$ cat src/rtl/ppm_final_adder.sv
// ppm_final_adder: carry-propagate adder behind the PPM partial-product multiplier.
//
// Adds the redundant pair in1/in2 into a single W = N+M bit product, modulo 2^W.
// The add is split into SEG-bit segments, one pipeline stage per segment, so a
// ripple carry never crosses more than SEG bits in one cycle. Each stage forwards
// the operand bits still to be added, the sum bits already formed, and its carry.
//
// Ports:
//   clk        rising-edge clock
//   rst        synchronous, active-high reset
//   in_valid   in1/in2 hold a valid operand pair
//   in_ready   stage accepts input this cycle (low only while the output stalls)
//   in1, in2   redundant operands (PPM out1/out2), W bits
//   out_valid  result holds a valid sum
//   out_ready  downstream consumes result this cycle
//   result     (in1 + in2) mod 2^W
module ppm_final_adder #(
    parameter int unsigned N   = 8,
    parameter int unsigned M   = 8,
    parameter int unsigned SEG = 4
) (
    input  logic           clk,
    input  logic           rst,
    input  logic           in_valid,
    output logic           in_ready,
    input  logic [N+M-1:0] in1,
    input  logic [N+M-1:0] in2,
    output logic           out_valid,
    input  logic           out_ready,
    output logic [N+M-1:0] result
);

    localparam int unsigned W      = N + M;
    localparam int unsigned STAGES = (W + SEG - 1) / SEG;

    // The whole pipeline freezes as one unit; bubbles are never collapsed.
    logic stall;
    assign stall    = out_valid & ~out_ready;
    assign in_ready = ~stall;

    genvar k;
    generate
        for (k = 0; k < STAGES; k++) begin : g_stage
            localparam int unsigned LO  = k * SEG;
            localparam int unsigned WID = ((W - LO) < SEG) ? (W - LO) : SEG;
            localparam int unsigned HI  = LO + WID;
            // Operand bits entering this stage that have not been added yet.
            localparam int unsigned RW  = W - LO;

            logic [RW-1:0]  a_in;
            logic [RW-1:0]  b_in;
            logic           cin;
            logic           vin;
            logic [WID-1:0] seg;
            logic [HI-1:0]  s_d;
            logic [HI-1:0]  s_q;
            logic           v_q;

            if (k == 0) begin : g_head
                assign a_in = in1;
                assign b_in = in2;
                assign cin  = 1'b0;
                assign vin  = in_valid;
                assign s_d  = seg;
            end else begin : g_body
                assign a_in = g_stage[k-1].g_fwd.a_q;
                assign b_in = g_stage[k-1].g_fwd.b_q;
                assign cin  = g_stage[k-1].g_fwd.c_q;
                assign vin  = g_stage[k-1].v_q;
                assign s_d  = {seg, g_stage[k-1].s_q};
            end

            if (HI < W) begin : g_fwd
                logic [WID:0]      seg_sum;
                logic [RW-WID-1:0] a_q;
                logic [RW-WID-1:0] b_q;
                logic              c_q;

                assign seg_sum = {1'b0, a_in[WID-1:0]} + {1'b0, b_in[WID-1:0]}
                               + (WID + 1)'(cin);
                assign seg     = seg_sum[WID-1:0];

                always_ff @(posedge clk) begin
                    if (rst) begin
                        a_q <= '0;
                        b_q <= '0;
                        c_q <= 1'b0;
                    end else if (!stall) begin
                        a_q <= a_in[RW-1:WID];
                        b_q <= b_in[RW-1:WID];
                        c_q <= seg_sum[WID];
                    end
                end
            end else begin : g_tail
                // Top segment: the final carry-out is discarded (modulo-2^W add).
                assign seg = a_in + b_in + WID'(cin);
            end

            always_ff @(posedge clk) begin
                if (rst) begin
                    v_q <= 1'b0;
                    s_q <= '0;
                end else if (!stall) begin
                    v_q <= vin;
                    s_q <= s_d;
                end
            end
        end
    endgenerate

    assign result    = g_stage[STAGES-1].s_q;
    assign out_valid = g_stage[STAGES-1].v_q;

endmodule

$ cat config.mk
export PLATFORM = asap7
export DESIGN_NAME = ppm_final_adder
export DESIGN_NICKNAME = d
export VERILOG_FILES = /design/src/rtl/ppm_final_adder.sv
export SDC_FILE = /design/constraint.sdc
export NUM_CORES = 1
export LEC_CHECK = 0
export ABC_AREA = 1
export ABC_CLOCK_PERIOD_IN_PS = 642
export BUFFER_PORTS_ARGS = -buffer_cell BUFx4_ASAP7_75t_R
export CORE_ASPECT_RATIO = 1.2
export CORE_MARGIN = 2
export CORE_UTILIZATION = 30
export CORNER = TC
export CTS_CLUSTER_DIAMETER = 25
export CTS_CLUSTER_SIZE = 24
export DETAILED_ROUTE_END_ITERATION = 10
export GPL_TIMING_DRIVEN = 0
export PLACE_DENSITY = 0.59
export SYNTH_ARGS = -nofsm -noshare
export SYNTH_HDL_FRONTEND = slang
export SYNTH_SLANG_ARGS = --single-unit
$ cat constraint.sdc
# times in ps, capacitances in fF
create_clock -name clk -period 642 [get_ports clk]
set_input_delay 128.4 -clock clk [delete_from_list [all_inputs] [get_ports clk]]
set_output_delay 128.4 -clock clk [all_outputs]
set_load 5 [all_outputs]
* Yosys cells after proc, flatten, opt, wreduce, memory -nomap -nowiden *
Cells that the tools add are included.

storage, ports and cells
  register bits = 95
  latch bits = 0
  memory bits (writable) = 0
  ROM bits = 0
  output and inout bits = 18
  memories = 0

cells by class
  add/sub/neg operators = 7
  $mul = 0
  divide/modulo/power cells = 0
  order comparisons = 0
  equality and inequality tests = 0
  shift operators = 0
  mux-type cells = 0
  bitwise gates (word level) = 3
  reductions and logical operators = 0

operators with widths
  operator              count
  adder 4 x 4 -> 5 bit  3
  adder 5 x 1 -> 5 bit  2
  adder 4 x 1 -> 4 bit  1
  adder 4 bit           1
  inverter 1 bit        2
  AND 1 bit             1

* Longest topological paths before layout *
Gate-level depths: netlist of the first run.

  depth after elaboration = 3
  gate-level depth with buffers = 7

* Worst setup path after synthesis of the first run *
No wires, ideal clock.

  kind = input to output
  from = input out_ready
  to = output in_ready
  arrival time = 211.4 ps
  required time = 513.6 ps
  setup slack = 302.2 ps
  stages on the path = 4
  path buffers = 2
  path through = NOR2x2 -> INVx2 -> BUFx6f -> BUFx6f

between the ends
  longest elaborated chain between the ends = 3

RTL lines
  what                line  text
  start: declaration  29    input logic out_ready,
  inverter 1 bit      38    assign stall = out_valid & ~out_ready;
  AND 1 bit           38
  inverter 1 bit      39    assign in_ready = ~stall;
  end: declaration    25    output logic in_ready,

No other way between the ends.

* Worst setup path in the final report of the first run *
Ends and elaborated chain as after synthesis.

==> qor.csv, run 1 <==
metric;value;unit
Routed WL;1150;um
# setup viols final;0;
critical path required time;514;ps
Clock Sinks;95;
Die Wd;16.9;um
number of global-route vias before repair;3561;
TritonRoute pass-1 iters;4;
M4 wire length;86;um
maximum clock frequency;2410;MHz
Nets;537;
synthesized area per cell;0.140;sq um
M2 wire length;493;um
drt drc;0;
part of the cycle the worst path needs;0.646;
synthesized net count;473;
Synth Register Bits;95;
Final Util;0.363;
share of cells above drive strength 1;0.364;
data arrival time of the worst path;286;ps
hpwl dp;908;um
Worst-Skew Late Latency;65;ps
Total GRT Usage;0.0440;
Post-Syn Area;59.9;sq um
Worst Tran Pin Value;96.1;ps
initial core utilization;0.310;
worst setup path class;in -> out;
Slew headroom;0.700;
worst hold slack;50.5;ps
ANT nets after route;0;
peak supply drop;1.12;mV
largest net degree at the start of global routing;15;
post-cts resize count;0;
unrepaired setup endpoints after global routing;false;
min-delay worst type;reg -> reg;
postcts setup bufs;0;
Setup TNS;0;ps
Max Cap Viol;0;
Slew Limit Fails;0;
first-pass GRT wire length;1830;um
final hold vios;0;
root buffer cell;BUFx4;
vias per cell;5.98;
drt first-iter violations;46;
CP max FO;10;
M3 WL;531;um
n_diodes;0;
Max Root-Sink Buffers;2;
total CTS buffers;9;
Area growth syn-to-layout;17.2;%
row count;56;
Tmin final;415;ps
Die Span Y;19.5;um
CP startpoint kind;primary input;
outcome;finished, final reports clean;
hold-fix buffer count after cts;0;
clock-pin slew on the worst setup and hold paths;26;ps
total grt overflow;0;
P_leak;63.2;nW
Final Non-Filler Cells;609;
die area;329;sq um
Inst Count DP;593;
worst clock skew;3.95;ps
I/O Buffers;53;
I/O Pins;54;
Netlist cell types;23;
power after layout;0.352;mW
yosys warns;1;
Seq/Total Area, Yosys;0.463;
CP endpoint kind;output pin;
vias;3639;
H-tree depth;3;
WL per Instance;1.89;um
area post-placement;68.6;sq um
Mapped Cells;428;
Cell Pwr Density;5020;nW/um^2
worst setup margin;227;ps
TritonCTS clock tree;done;
post-route design area;70.2;sq um
dpl ws;228;ps
routability cong.;0.517;
core area;194;sq um
## cell usage in the layout (no fill, tap or decap)
cell type | netlist | layout
DFFHQNx1 | 95 | 95
AOI21x1 | 67 | 67
BUFx4 | 0 | 62
INVx1 | 58 | 58
AO21x1 | 55 | 55
OA21x2 | 53 | 53
BUFx2 | 15 | 17
NAND2x1 | 17 | 17
OA211x2 | 14 | 14
BUFx4f | 8 | 10
FAx1 | 9 | 9
NOR2x1 | 8 | 8
AND2x2 | 6 | 6
BUFx6f | 4 | 4
XOR2x2 | 4 | 4
OAI21x1 | 4 | 4
BUFx12f | 2 | 2
XNOR2x2 | 2 | 2
OAI22x1 | 2 | 2
INVx3 | 0 | 2
NOR2x2 | 1 | 1
INVx2 | 1 | 1
BUFx3 | 1 | 1
NOR3x1 | 1 | 1
MAJx2 | 1 | 1
BUFx10 | 0 | 1
## state kept, by name, summed over array words and instances (netlist names)
| register | flops |
|---|---|
| g_stage.g_fwd.a_q | 24 |
| g_stage.g_fwd.c_q | 3 |
| result | 16 |
| g_stage.g_fwd.b_q | 24 |
| g_stage.v_q | 3 |
| out_valid | 1 |
| g_stage.s_q | 24 |
## cells by family (layout without fill, tap and decap cells)
group,count (synthesis),count (layout),synth area share
buffers and inverters,89,158,0.0971
xor gates and xnor gates,6,6,0.0161
adders and majority gates,10,10,0.0329
and+or+nand+nor,33,33,0.0504
DFF,95,95,0.463
AOI/OAI and AO/OA,195,195,0.341
## final timing paths
check                                          from                              to  slack (ps)  cells after the start
hold reg to reg      g_stage[1].s_q[5]$_SDFFE_PP0N_  g_stage[2].s_q[5]$_SDFFE_PP0N_          50                      1
hold / removal       g_stage[1].s_q[5]$_SDFFE_PP0N_  g_stage[2].s_q[5]$_SDFFE_PP0N_          50                      1
setup reg to reg  g_stage[0].g_fwd.c_q$_SDFFE_PP0N_  g_stage[1].s_q[6]$_SDFFE_PP0N_         378                      7
setup / recovery                          out_ready                        in_ready         227                      6
## where the power goes
group / total [mW] / switching (mW) / internal (mW) / leakage, nW
clock: 0.0984 / 0.0566 / 0.0418 / 1.94
sequential: 0.197 / 0.00869 / 0.189 / 21.3
combinational: 0.0565 / 0.0271 / 0.0293 / 40.0
total: 0.352 / 0.0924 / 0.260 / 63.2
## cells in the mapped netlist, drive strengths merged
master  number  area [sq um]
OAI22        2         0.292
AO21        55          4.81
XOR2         4         0.642
NOR2         9         0.846
NOR3         1         0.160
XNOR2        2         0.321
DFFHQN      95          27.7
INV         59          2.60
OAI21        4         0.467
AND2         6         0.525
OA211       14          1.63
OA21        53          5.41
BUF         30          3.22
FA           9          1.84
MAJ          1         0.131
AOI21       67          7.81
NAND2       17          1.49
## per-layer routing
| metal | track usage | share of wire | up-vias |
|---|---|---|---|
| M7 | 0 | 0 | - |
| M1 | - | - | 1521 |
| M6 | 0 | 0 | 0 |
| M4 | 0.0167 | 0.075 | 33 |
| M3 | 0.0818 | 0.46 | 119 |
| M5 | 0.0188 | 0.035 | 0 |
| M2 | 0.0989 | 0.43 | 1966 |
## cell type report
| cell class | count | area (sq um) |
|---|---|---|
| clock inverters | 2 | 0.146 |
| inverters | 59 | 2.60 |
| fillers | 957 | 123 |
| multi-input cells | 244 | 26.4 |
| well taps | 112 | 3.27 |
| plain buffers | 30 | 3.22 |
| repair buffers | 53 | 5.41 |
| clock buffers | 14 | 1.50 |
| flip-flops and latches | 95 | 27.7 |
## worst max-delay path: stages
cell and delay, ps:
BUFx4 24, NOR2x2 18, INVx2 21, BUFx6f 28, BUFx6f 25, BUFx4 35
No activity file was read; power rests on OpenSTA's default activity.
==> run 2: changes to the inputs <==
--- a/config.mk
+++ b/config.mk
@@ -6,7 +6,7 @@
 export NUM_CORES = 1
 export LEC_CHECK = 0
 export ABC_AREA = 1
-export ABC_CLOCK_PERIOD_IN_PS = 642
+export ABC_CLOCK_PERIOD_IN_PS = 360
 export BUFFER_PORTS_ARGS = -buffer_cell BUFx4_ASAP7_75t_R
 export CORE_ASPECT_RATIO = 1.2
 export CORE_MARGIN = 2
@@ -16,7 +16,7 @@
 export CTS_CLUSTER_SIZE = 24
 export DETAILED_ROUTE_END_ITERATION = 10
 export GPL_TIMING_DRIVEN = 0
-export PLACE_DENSITY = 0.59
+export PLACE_DENSITY = 0.6
 export SYNTH_ARGS = -nofsm -noshare
 export SYNTH_HDL_FRONTEND = slang
 export SYNTH_SLANG_ARGS = --single-unit
==> constraint.sdc (replaced) <==
# times in ps, capacitances in fF
create_clock -name clk -period 360 [get_ports clk]
set_input_delay 72 -clock clk [delete_from_list [all_inputs] [get_ports clk]]
set_output_delay 72 -clock clk [all_outputs]
set_load 5 [all_outputs]
==> qor.csv, run 2 (synthesis results as in run 1) <==
metric;value;unit
peak supply drop;2.41;mV
Worst Tran Pin Value;99.2;ps
vias per cell;6.07;
number of global-route vias before repair;3552;
Routed WL;1160;um
Tmin final;346;ps
Nets;537;
Max Root-Sink Buffers;2;
vias;3695;
Crit path max-delay family;buffers and inverters;
Layout fillers;946;
M4 wire length;90;um
Slew Limit Fails;0;
Total GRT Usage;0.0442;
row count;56;
M3 WL;522;um
Area growth syn-to-layout;18.5;%
CP endpoint kind;output pin;
H-tree depth;3;
I/O Buffers;53;
CP max FO;10;
Cell Pwr Density;9680;nW/um^2
TritonRoute pass-1 iters;4;
part of the cycle the worst path needs;0.961;
crit-path cells;NOR2x2 > INVx2 > BUFx6f > BUFx6f > BUFx4;
first-pass GRT wire length;1830;um
worst path bufs/invs;4;
drt drc;0;
commonest non-fill, non-tap cell in the layout;DFFHQNx1;
n_diodes;0;
data arrival time of the worst path;274;ps
min-delay worst type;in -> reg;
# setup viols final;0;
hpwl dp;910;um
total grt overflow;0;
die area;329;sq um
I/O Pins;54;
M2 wire length;507;um
hold-fix buffer count after cts;0;
Slew headroom;0.690;
outcome;finished, final reports clean;
root buffer cell;BUFx4;
share of cells above drive strength 1;0.364;
WL per Instance;1.91;um
TritonCTS clock tree;done;
post-cts resize count;0;
Die Span Y;19.5;um
largest net degree at the start of global routing;16;
P_leak;64.6;nW
initial core utilization;0.310;
postcts setup bufs;0;
worst setup path class;reg -> out;
worst hold slack;39.8;ps
routability cong.;0.518;
ANT nets after route;0;
critical path required time;288;ps
unrepaired setup endpoints after global routing;false;
most used cell, CP;BUFx6f;
CP startpoint kind;flop;
Worst-Skew Late Latency;67;ps
Max Cap Viol;0;
Crit-path slowest cell;DFFHQNx1;
Die Wd;16.9;um
Setup TNS;0;ps
core area;194;sq um
Clock Sinks;95;
final hold vios;0;
drt first-iter violations;56;
max incr delay on CP;65;ps
leading cell types in the layout, fill and taps excluded;95 x DFFHQNx1, 67 x AOI21x1, 62 x BUFx4, 58 x INVx1, 55 x AO21x1;
biggest regs;g_stage.g_fwd.a_q: 24 flops, g_stage.g_fwd.b_q: 24 flops, g_stage.s_q: 24 flops;
maximum clock frequency;2890;MHz
total CTS buffers;9;
worst clock skew;4.86;ps
clock-pin slew on the worst setup and hold paths;29;ps
==> run 2: cell types whose count changed in the layout (fill, tap and decap cells not counted) <==
| cell | before | now |
|---|---|---|
| BUFx2 | 17 | 16 |
| INVx6 | 0 | 1 |
| BUFx24 | 0 | 2 |
| INVx3 | 2 | 0 |
==> run 2: worst paths after layout <==
kind	start	to	slack, ps	cells past startpoint
max	out_valid$_SDFFE_PP0N_	in_ready	14	5
min	in1[9]	g_stage[0].g_fwd.a_q[5]$_SDFFE_PP0N_	40	2
max reg2reg	g_stage[0].g_fwd.c_q$_SDFFE_PP0N_	g_stage[1].s_q[6]$_SDFFE_PP0N_	92	7
min reg2reg	g_stage[1].s_q[1]$_SDFFE_PP0N_	g_stage[2].s_q[1]$_SDFFE_PP0N_	49	1
==> run 2: metrics by stage <==
| stage | utilization | total power [mW] | worst slack [ps] | area (sq um) | std cells |
|---|---|---|---|---|---|
| final | 0.367 | 0.687 | 14.0 | 71.0 | 609 |
| after global routing | 0.367 | 0.704 | 0.173 | 71.0 | 609 |
| after CTS | 0.367 | 0.691 | 11.4 | 71.0 | 609 |
| after detailed placement | 0.354 | 0.467 | 58.8 | 68.6 | 593 |
| after global placement | 0.354 | 0.466 | 58.4 | 68.6 | 593 |
| after floorplan | - | 0.440 | 109 | 59.9 | 428 |
==> run 2: final cells by class <==
class / instances / area (sq um) / area share
sequential: 95 / 27.7 / 0.390
clock inverter: 1 / 0.117 / 0.00164
buffer: 30 / 3.22 / 0.0454
timing repair buffer: 53 / 5.41 / 0.0762
inverter: 59 / 2.60 / 0.0366
tap: 112 / 3.27 / 0.0460
multi-input combinational: 244 / 26.4 / 0.372
clock buffer: 15 / 2.30 / 0.0325
==> run 2: layer usage <==
layer  track usage  vias to the layer above  share of wire
M1               -                     1521              -
M2           0.101                     1991           0.44
M3          0.0805                      147           0.45
M4          0.0167                       36          0.077
M5          0.0198                        0          0.038
M6               0                        0              0
M7               0                        -              0
==> run 2: worst register-to-register path, delay by kind of cell (launching register included) <==
family	cells	stage delay [ps]
adders and majority gates	2	80
DFF	1	62
and+or+nand+nor	2	47
buffers and inverters	2	46
AOI/OAI and AO/OA	1	22
==> run 2: where the power goes <==
part / internal, mW / switching [mW]
Sequential: 0.337 / 0.0155
Clock: 0.127 / 0.108
Combinational: 0.0523 / 0.0488
==> run 3: changes to the inputs <==
--- a/config.mk
+++ b/config.mk
@@ -5,11 +5,10 @@
 export SDC_FILE = /design/constraint.sdc
 export NUM_CORES = 1
 export LEC_CHECK = 0
-export ABC_AREA = 1
 export ABC_CLOCK_PERIOD_IN_PS = 360
 export BUFFER_PORTS_ARGS = -buffer_cell BUFx4_ASAP7_75t_R
 export CORE_ASPECT_RATIO = 1.2
-export CORE_MARGIN = 2
+export CORE_MARGIN = 1
 export CORE_UTILIZATION = 30
 export CORNER = TC
 export CTS_CLUSTER_DIAMETER = 25
==> constraint.sdc (replaced) <==
# times in ps, capacitances in fF
create_clock -name clk -period 360 [get_ports clk]
set_input_delay 36 -clock clk [delete_from_list [all_inputs] [get_ports clk]]
set_output_delay 36 -clock clk [all_outputs]
set_load 5 [all_outputs]
==> qor.csv, run 3 <==
metric;value;unit
outcome;finished, final reports clean;
TritonCTS clock tree;done;
Slew Limit Fails;0;
leading area contributor after synthesis;DFFHQNx1;
CP startpoint kind;flop;
number of global-route vias before repair;3627;
leading cell types in the layout, fill and taps excluded;95 x DFFHQNx1, 87 x OA211x2, 74 x NAND2x1, 62 x BUFx4, 59 x INVx1;
most frequent cells after synthesis;95 x DFFHQNx1, 87 x OA211x2, 74 x NAND2x1;
yosys warns;1;
Internal Power;0.477;mW
final hold vios;0;
vias per cell;6.03;
Final Non-Filler Cells;603;
Crit path max-delay family;buffers and inverters;
total grt overflow;0;
biggest regs;g_stage.g_fwd.a_q: 24 flops, g_stage.g_fwd.b_q: 24 flops, g_stage.s_q: 24 flops;
vias;3634;
Crit-path slowest cell;DFFHQNx1;
post-synth top area share;0.475;
most used cell, CP;BUFx12f;
Reg power frac;0.539;
H-tree depth;3;
routability cong.;0.544;
unrepaired setup endpoints after global routing;false;
synth top area cells;DFFHQNx1 48%, OA211x2 17%, NAND2x1 11%, INVx1 4.4%, FAx1 3.2%;
die area;254;sq um
core area;192;sq um
switching share of total power;0.267;
Sw Pwr;0.174;mW
min-delay worst type;in -> reg;
row count;56;
Tmin final;299;ps
I/O Pins;54;
Routed WL;1140;um
ANT nets after route;0;
first-pass GRT wire length;1800;um
CP endpoint kind;output pin;
Seq/Total Area, Yosys;0.475;
Area growth syn-to-layout;20.1;%
initial core utilization;0.304;
predominant post-synthesis flop cell;DFFHQNx1;
Total GRT Usage;0.0579;
I/O Buffers;53;
Setup TNS;0;ps
Max Cap Viol;0;
share of cells above drive strength 1;0.489;
part of the cycle the worst path needs;0.830;
maximum clock frequency;3350;MHz
WL per Instance;1.88;um
peak supply drop;2.52;mV
clock-pin slew on the worst setup and hold paths;29;ps
data arrival time of the worst path;263;ps
n_diodes;0;
worst clock skew;5.75;ps
Die Wd;14.7;um
commonest non-fill, non-tap cell in the layout;DFFHQNx1;
# setup viols final;0;
Die Span Y;17.3;um
largest net degree at the start of global routing;18;
total CTS buffers;9;
synthesized area per cell;0.142;sq um
Inst Count DP;575;
Mapped Cells;410;
Max Root-Sink Buffers;2;
crit-path cells;NOR2x2 > INVx3 > BUFx12f > BUFx12f > BUFx4;
CP max FO;10;
critical path required time;324;ps
Synth Register Bits;95;
Worst Tran Pin Value;68.2;ps
root buffer cell;BUFx4;
post-cts resize count;0;
TritonRoute pass-1 iters;4;
drt drc;0;
Combinational Power Share;0.154;
worst path bufs/invs;4;
Nets;531;
Slew headroom;0.787;
max incr delay on CP;67;ps
Worst-Skew Late Latency;68;ps
fraction of registers with async set/reset;0;
Netlist cell types;21;
Post-Syn Area;58.3;sq um
most common cell in the netlist;DFFHQNx1;
P_leak;65.3;nW
drt first-iter violations;100;
clock network fraction of total power;0.308;
hpwl dp;853;um
worst setup path class;reg -> out;
synthesized net count;455;
Cell Pwr Density;9300;nW/um^2
Clock Sinks;95;
[run 3: path summary, 6_finish.rpt]
kind              cells past startpoint                                  from                                    to  slack [ps]
setup / recovery                      5                out_valid$_SDFFE_PP0N_                              in_ready          61
hold / removal                        2                               in1[13]  g_stage[0].g_fwd.a_q[9]$_SDFFE_PP0N_           6
setup reg to reg                      7  g_stage[1].g_fwd.b_q[0]$_SDFFE_PP0N_       g_stage[2].s_q[10]$_SDFFE_PP0N_          88
hold reg to reg                       1           g_stage[2].v_q$_SDFFE_PP0N_                out_valid$_SDFFE_PP0N_          57
[run 3: power groups by stage]
stage / Clock, mW / Combinational, mW / Sequential [mW]
2_1_floorplan: 0 / 0.0733 / 0.362
3_3_place_gp: 0 / 0.0974 / 0.364
3_5_place_dp: 0 / 0.0983 / 0.364
4_1_cts: 0.203 / 0.0988 / 0.351
5_1_grt: 0.212 / 0.105 / 0.352
6_report: 0.200 / 0.100 / 0.351
[run 3: layout make-up]
| cell class | instances | area [sq um] |
|---|---|---|
| buffer | 29 | 2.93 |
| inverter | 61 | 2.74 |
| sequential | 95 | 27.7 |
| clock buffer | 10 | 1.36 |
| timing repair buffer | 65 | 6.28 |
| fill | 913 | 122 |
| tap | 112 | 3.27 |
| clock inverter | 6 | 0.802 |
| multi-input combinational | 225 | 24.9 |
[run 3: per-layer routing]
metal  track usage  routed length, um  vias up
M1               -                  -     1475
M2           0.129                466     1979
M3           0.115                557      137
M4          0.0166                 67       43
M5          0.0240                 44        0
M6               0                  0        0
M7               0                  0        -
[run 3: logic make-up (layout without fill, tap and decap cells)]
kind of cell / Yosys count / count (layout) / synth area share
AO/OA/AOI/OAI: 100 / 100 / 0.197
flip-flops: 95 / 95 / 0.475
AND/OR/NAND/NOR: 93 / 93 / 0.141
buffers and inverters: 90 / 171 / 0.0973
adder cells (fa/ha/maj): 19 / 19 / 0.0541
XOR/XNOR: 13 / 13 / 0.0358
[run 3: stage by stage]
stage / utilization / setup WS, ps / instance area [sq um] / hold slack (ps) / power (mW)
6_report: 0.365 / 61.3 / 70.0 / 5.73 / 0.651
5_1_grt: 0.365 / 49.5 / 70.0 / 0.579 / 0.669
4_1_cts: 0.360 / 58.9 / 69.2 / 1.24 / 0.652
3_5_place_dp: 0.349 / 79.5 / 66.9 / 57.8 / 0.462
3_3_place_gp: 0.349 / 80.2 / 66.9 / 57.2 / 0.461
2_1_floorplan: - / 105 / 58.3 / 30.7 / 0.436
[run 3: what timing repair did]
item	in CTS	in global routing
hold buffers	1	11
hold endpoints to repair	1	11
setup buffers	0	0
setup endpoints to repair	0	0
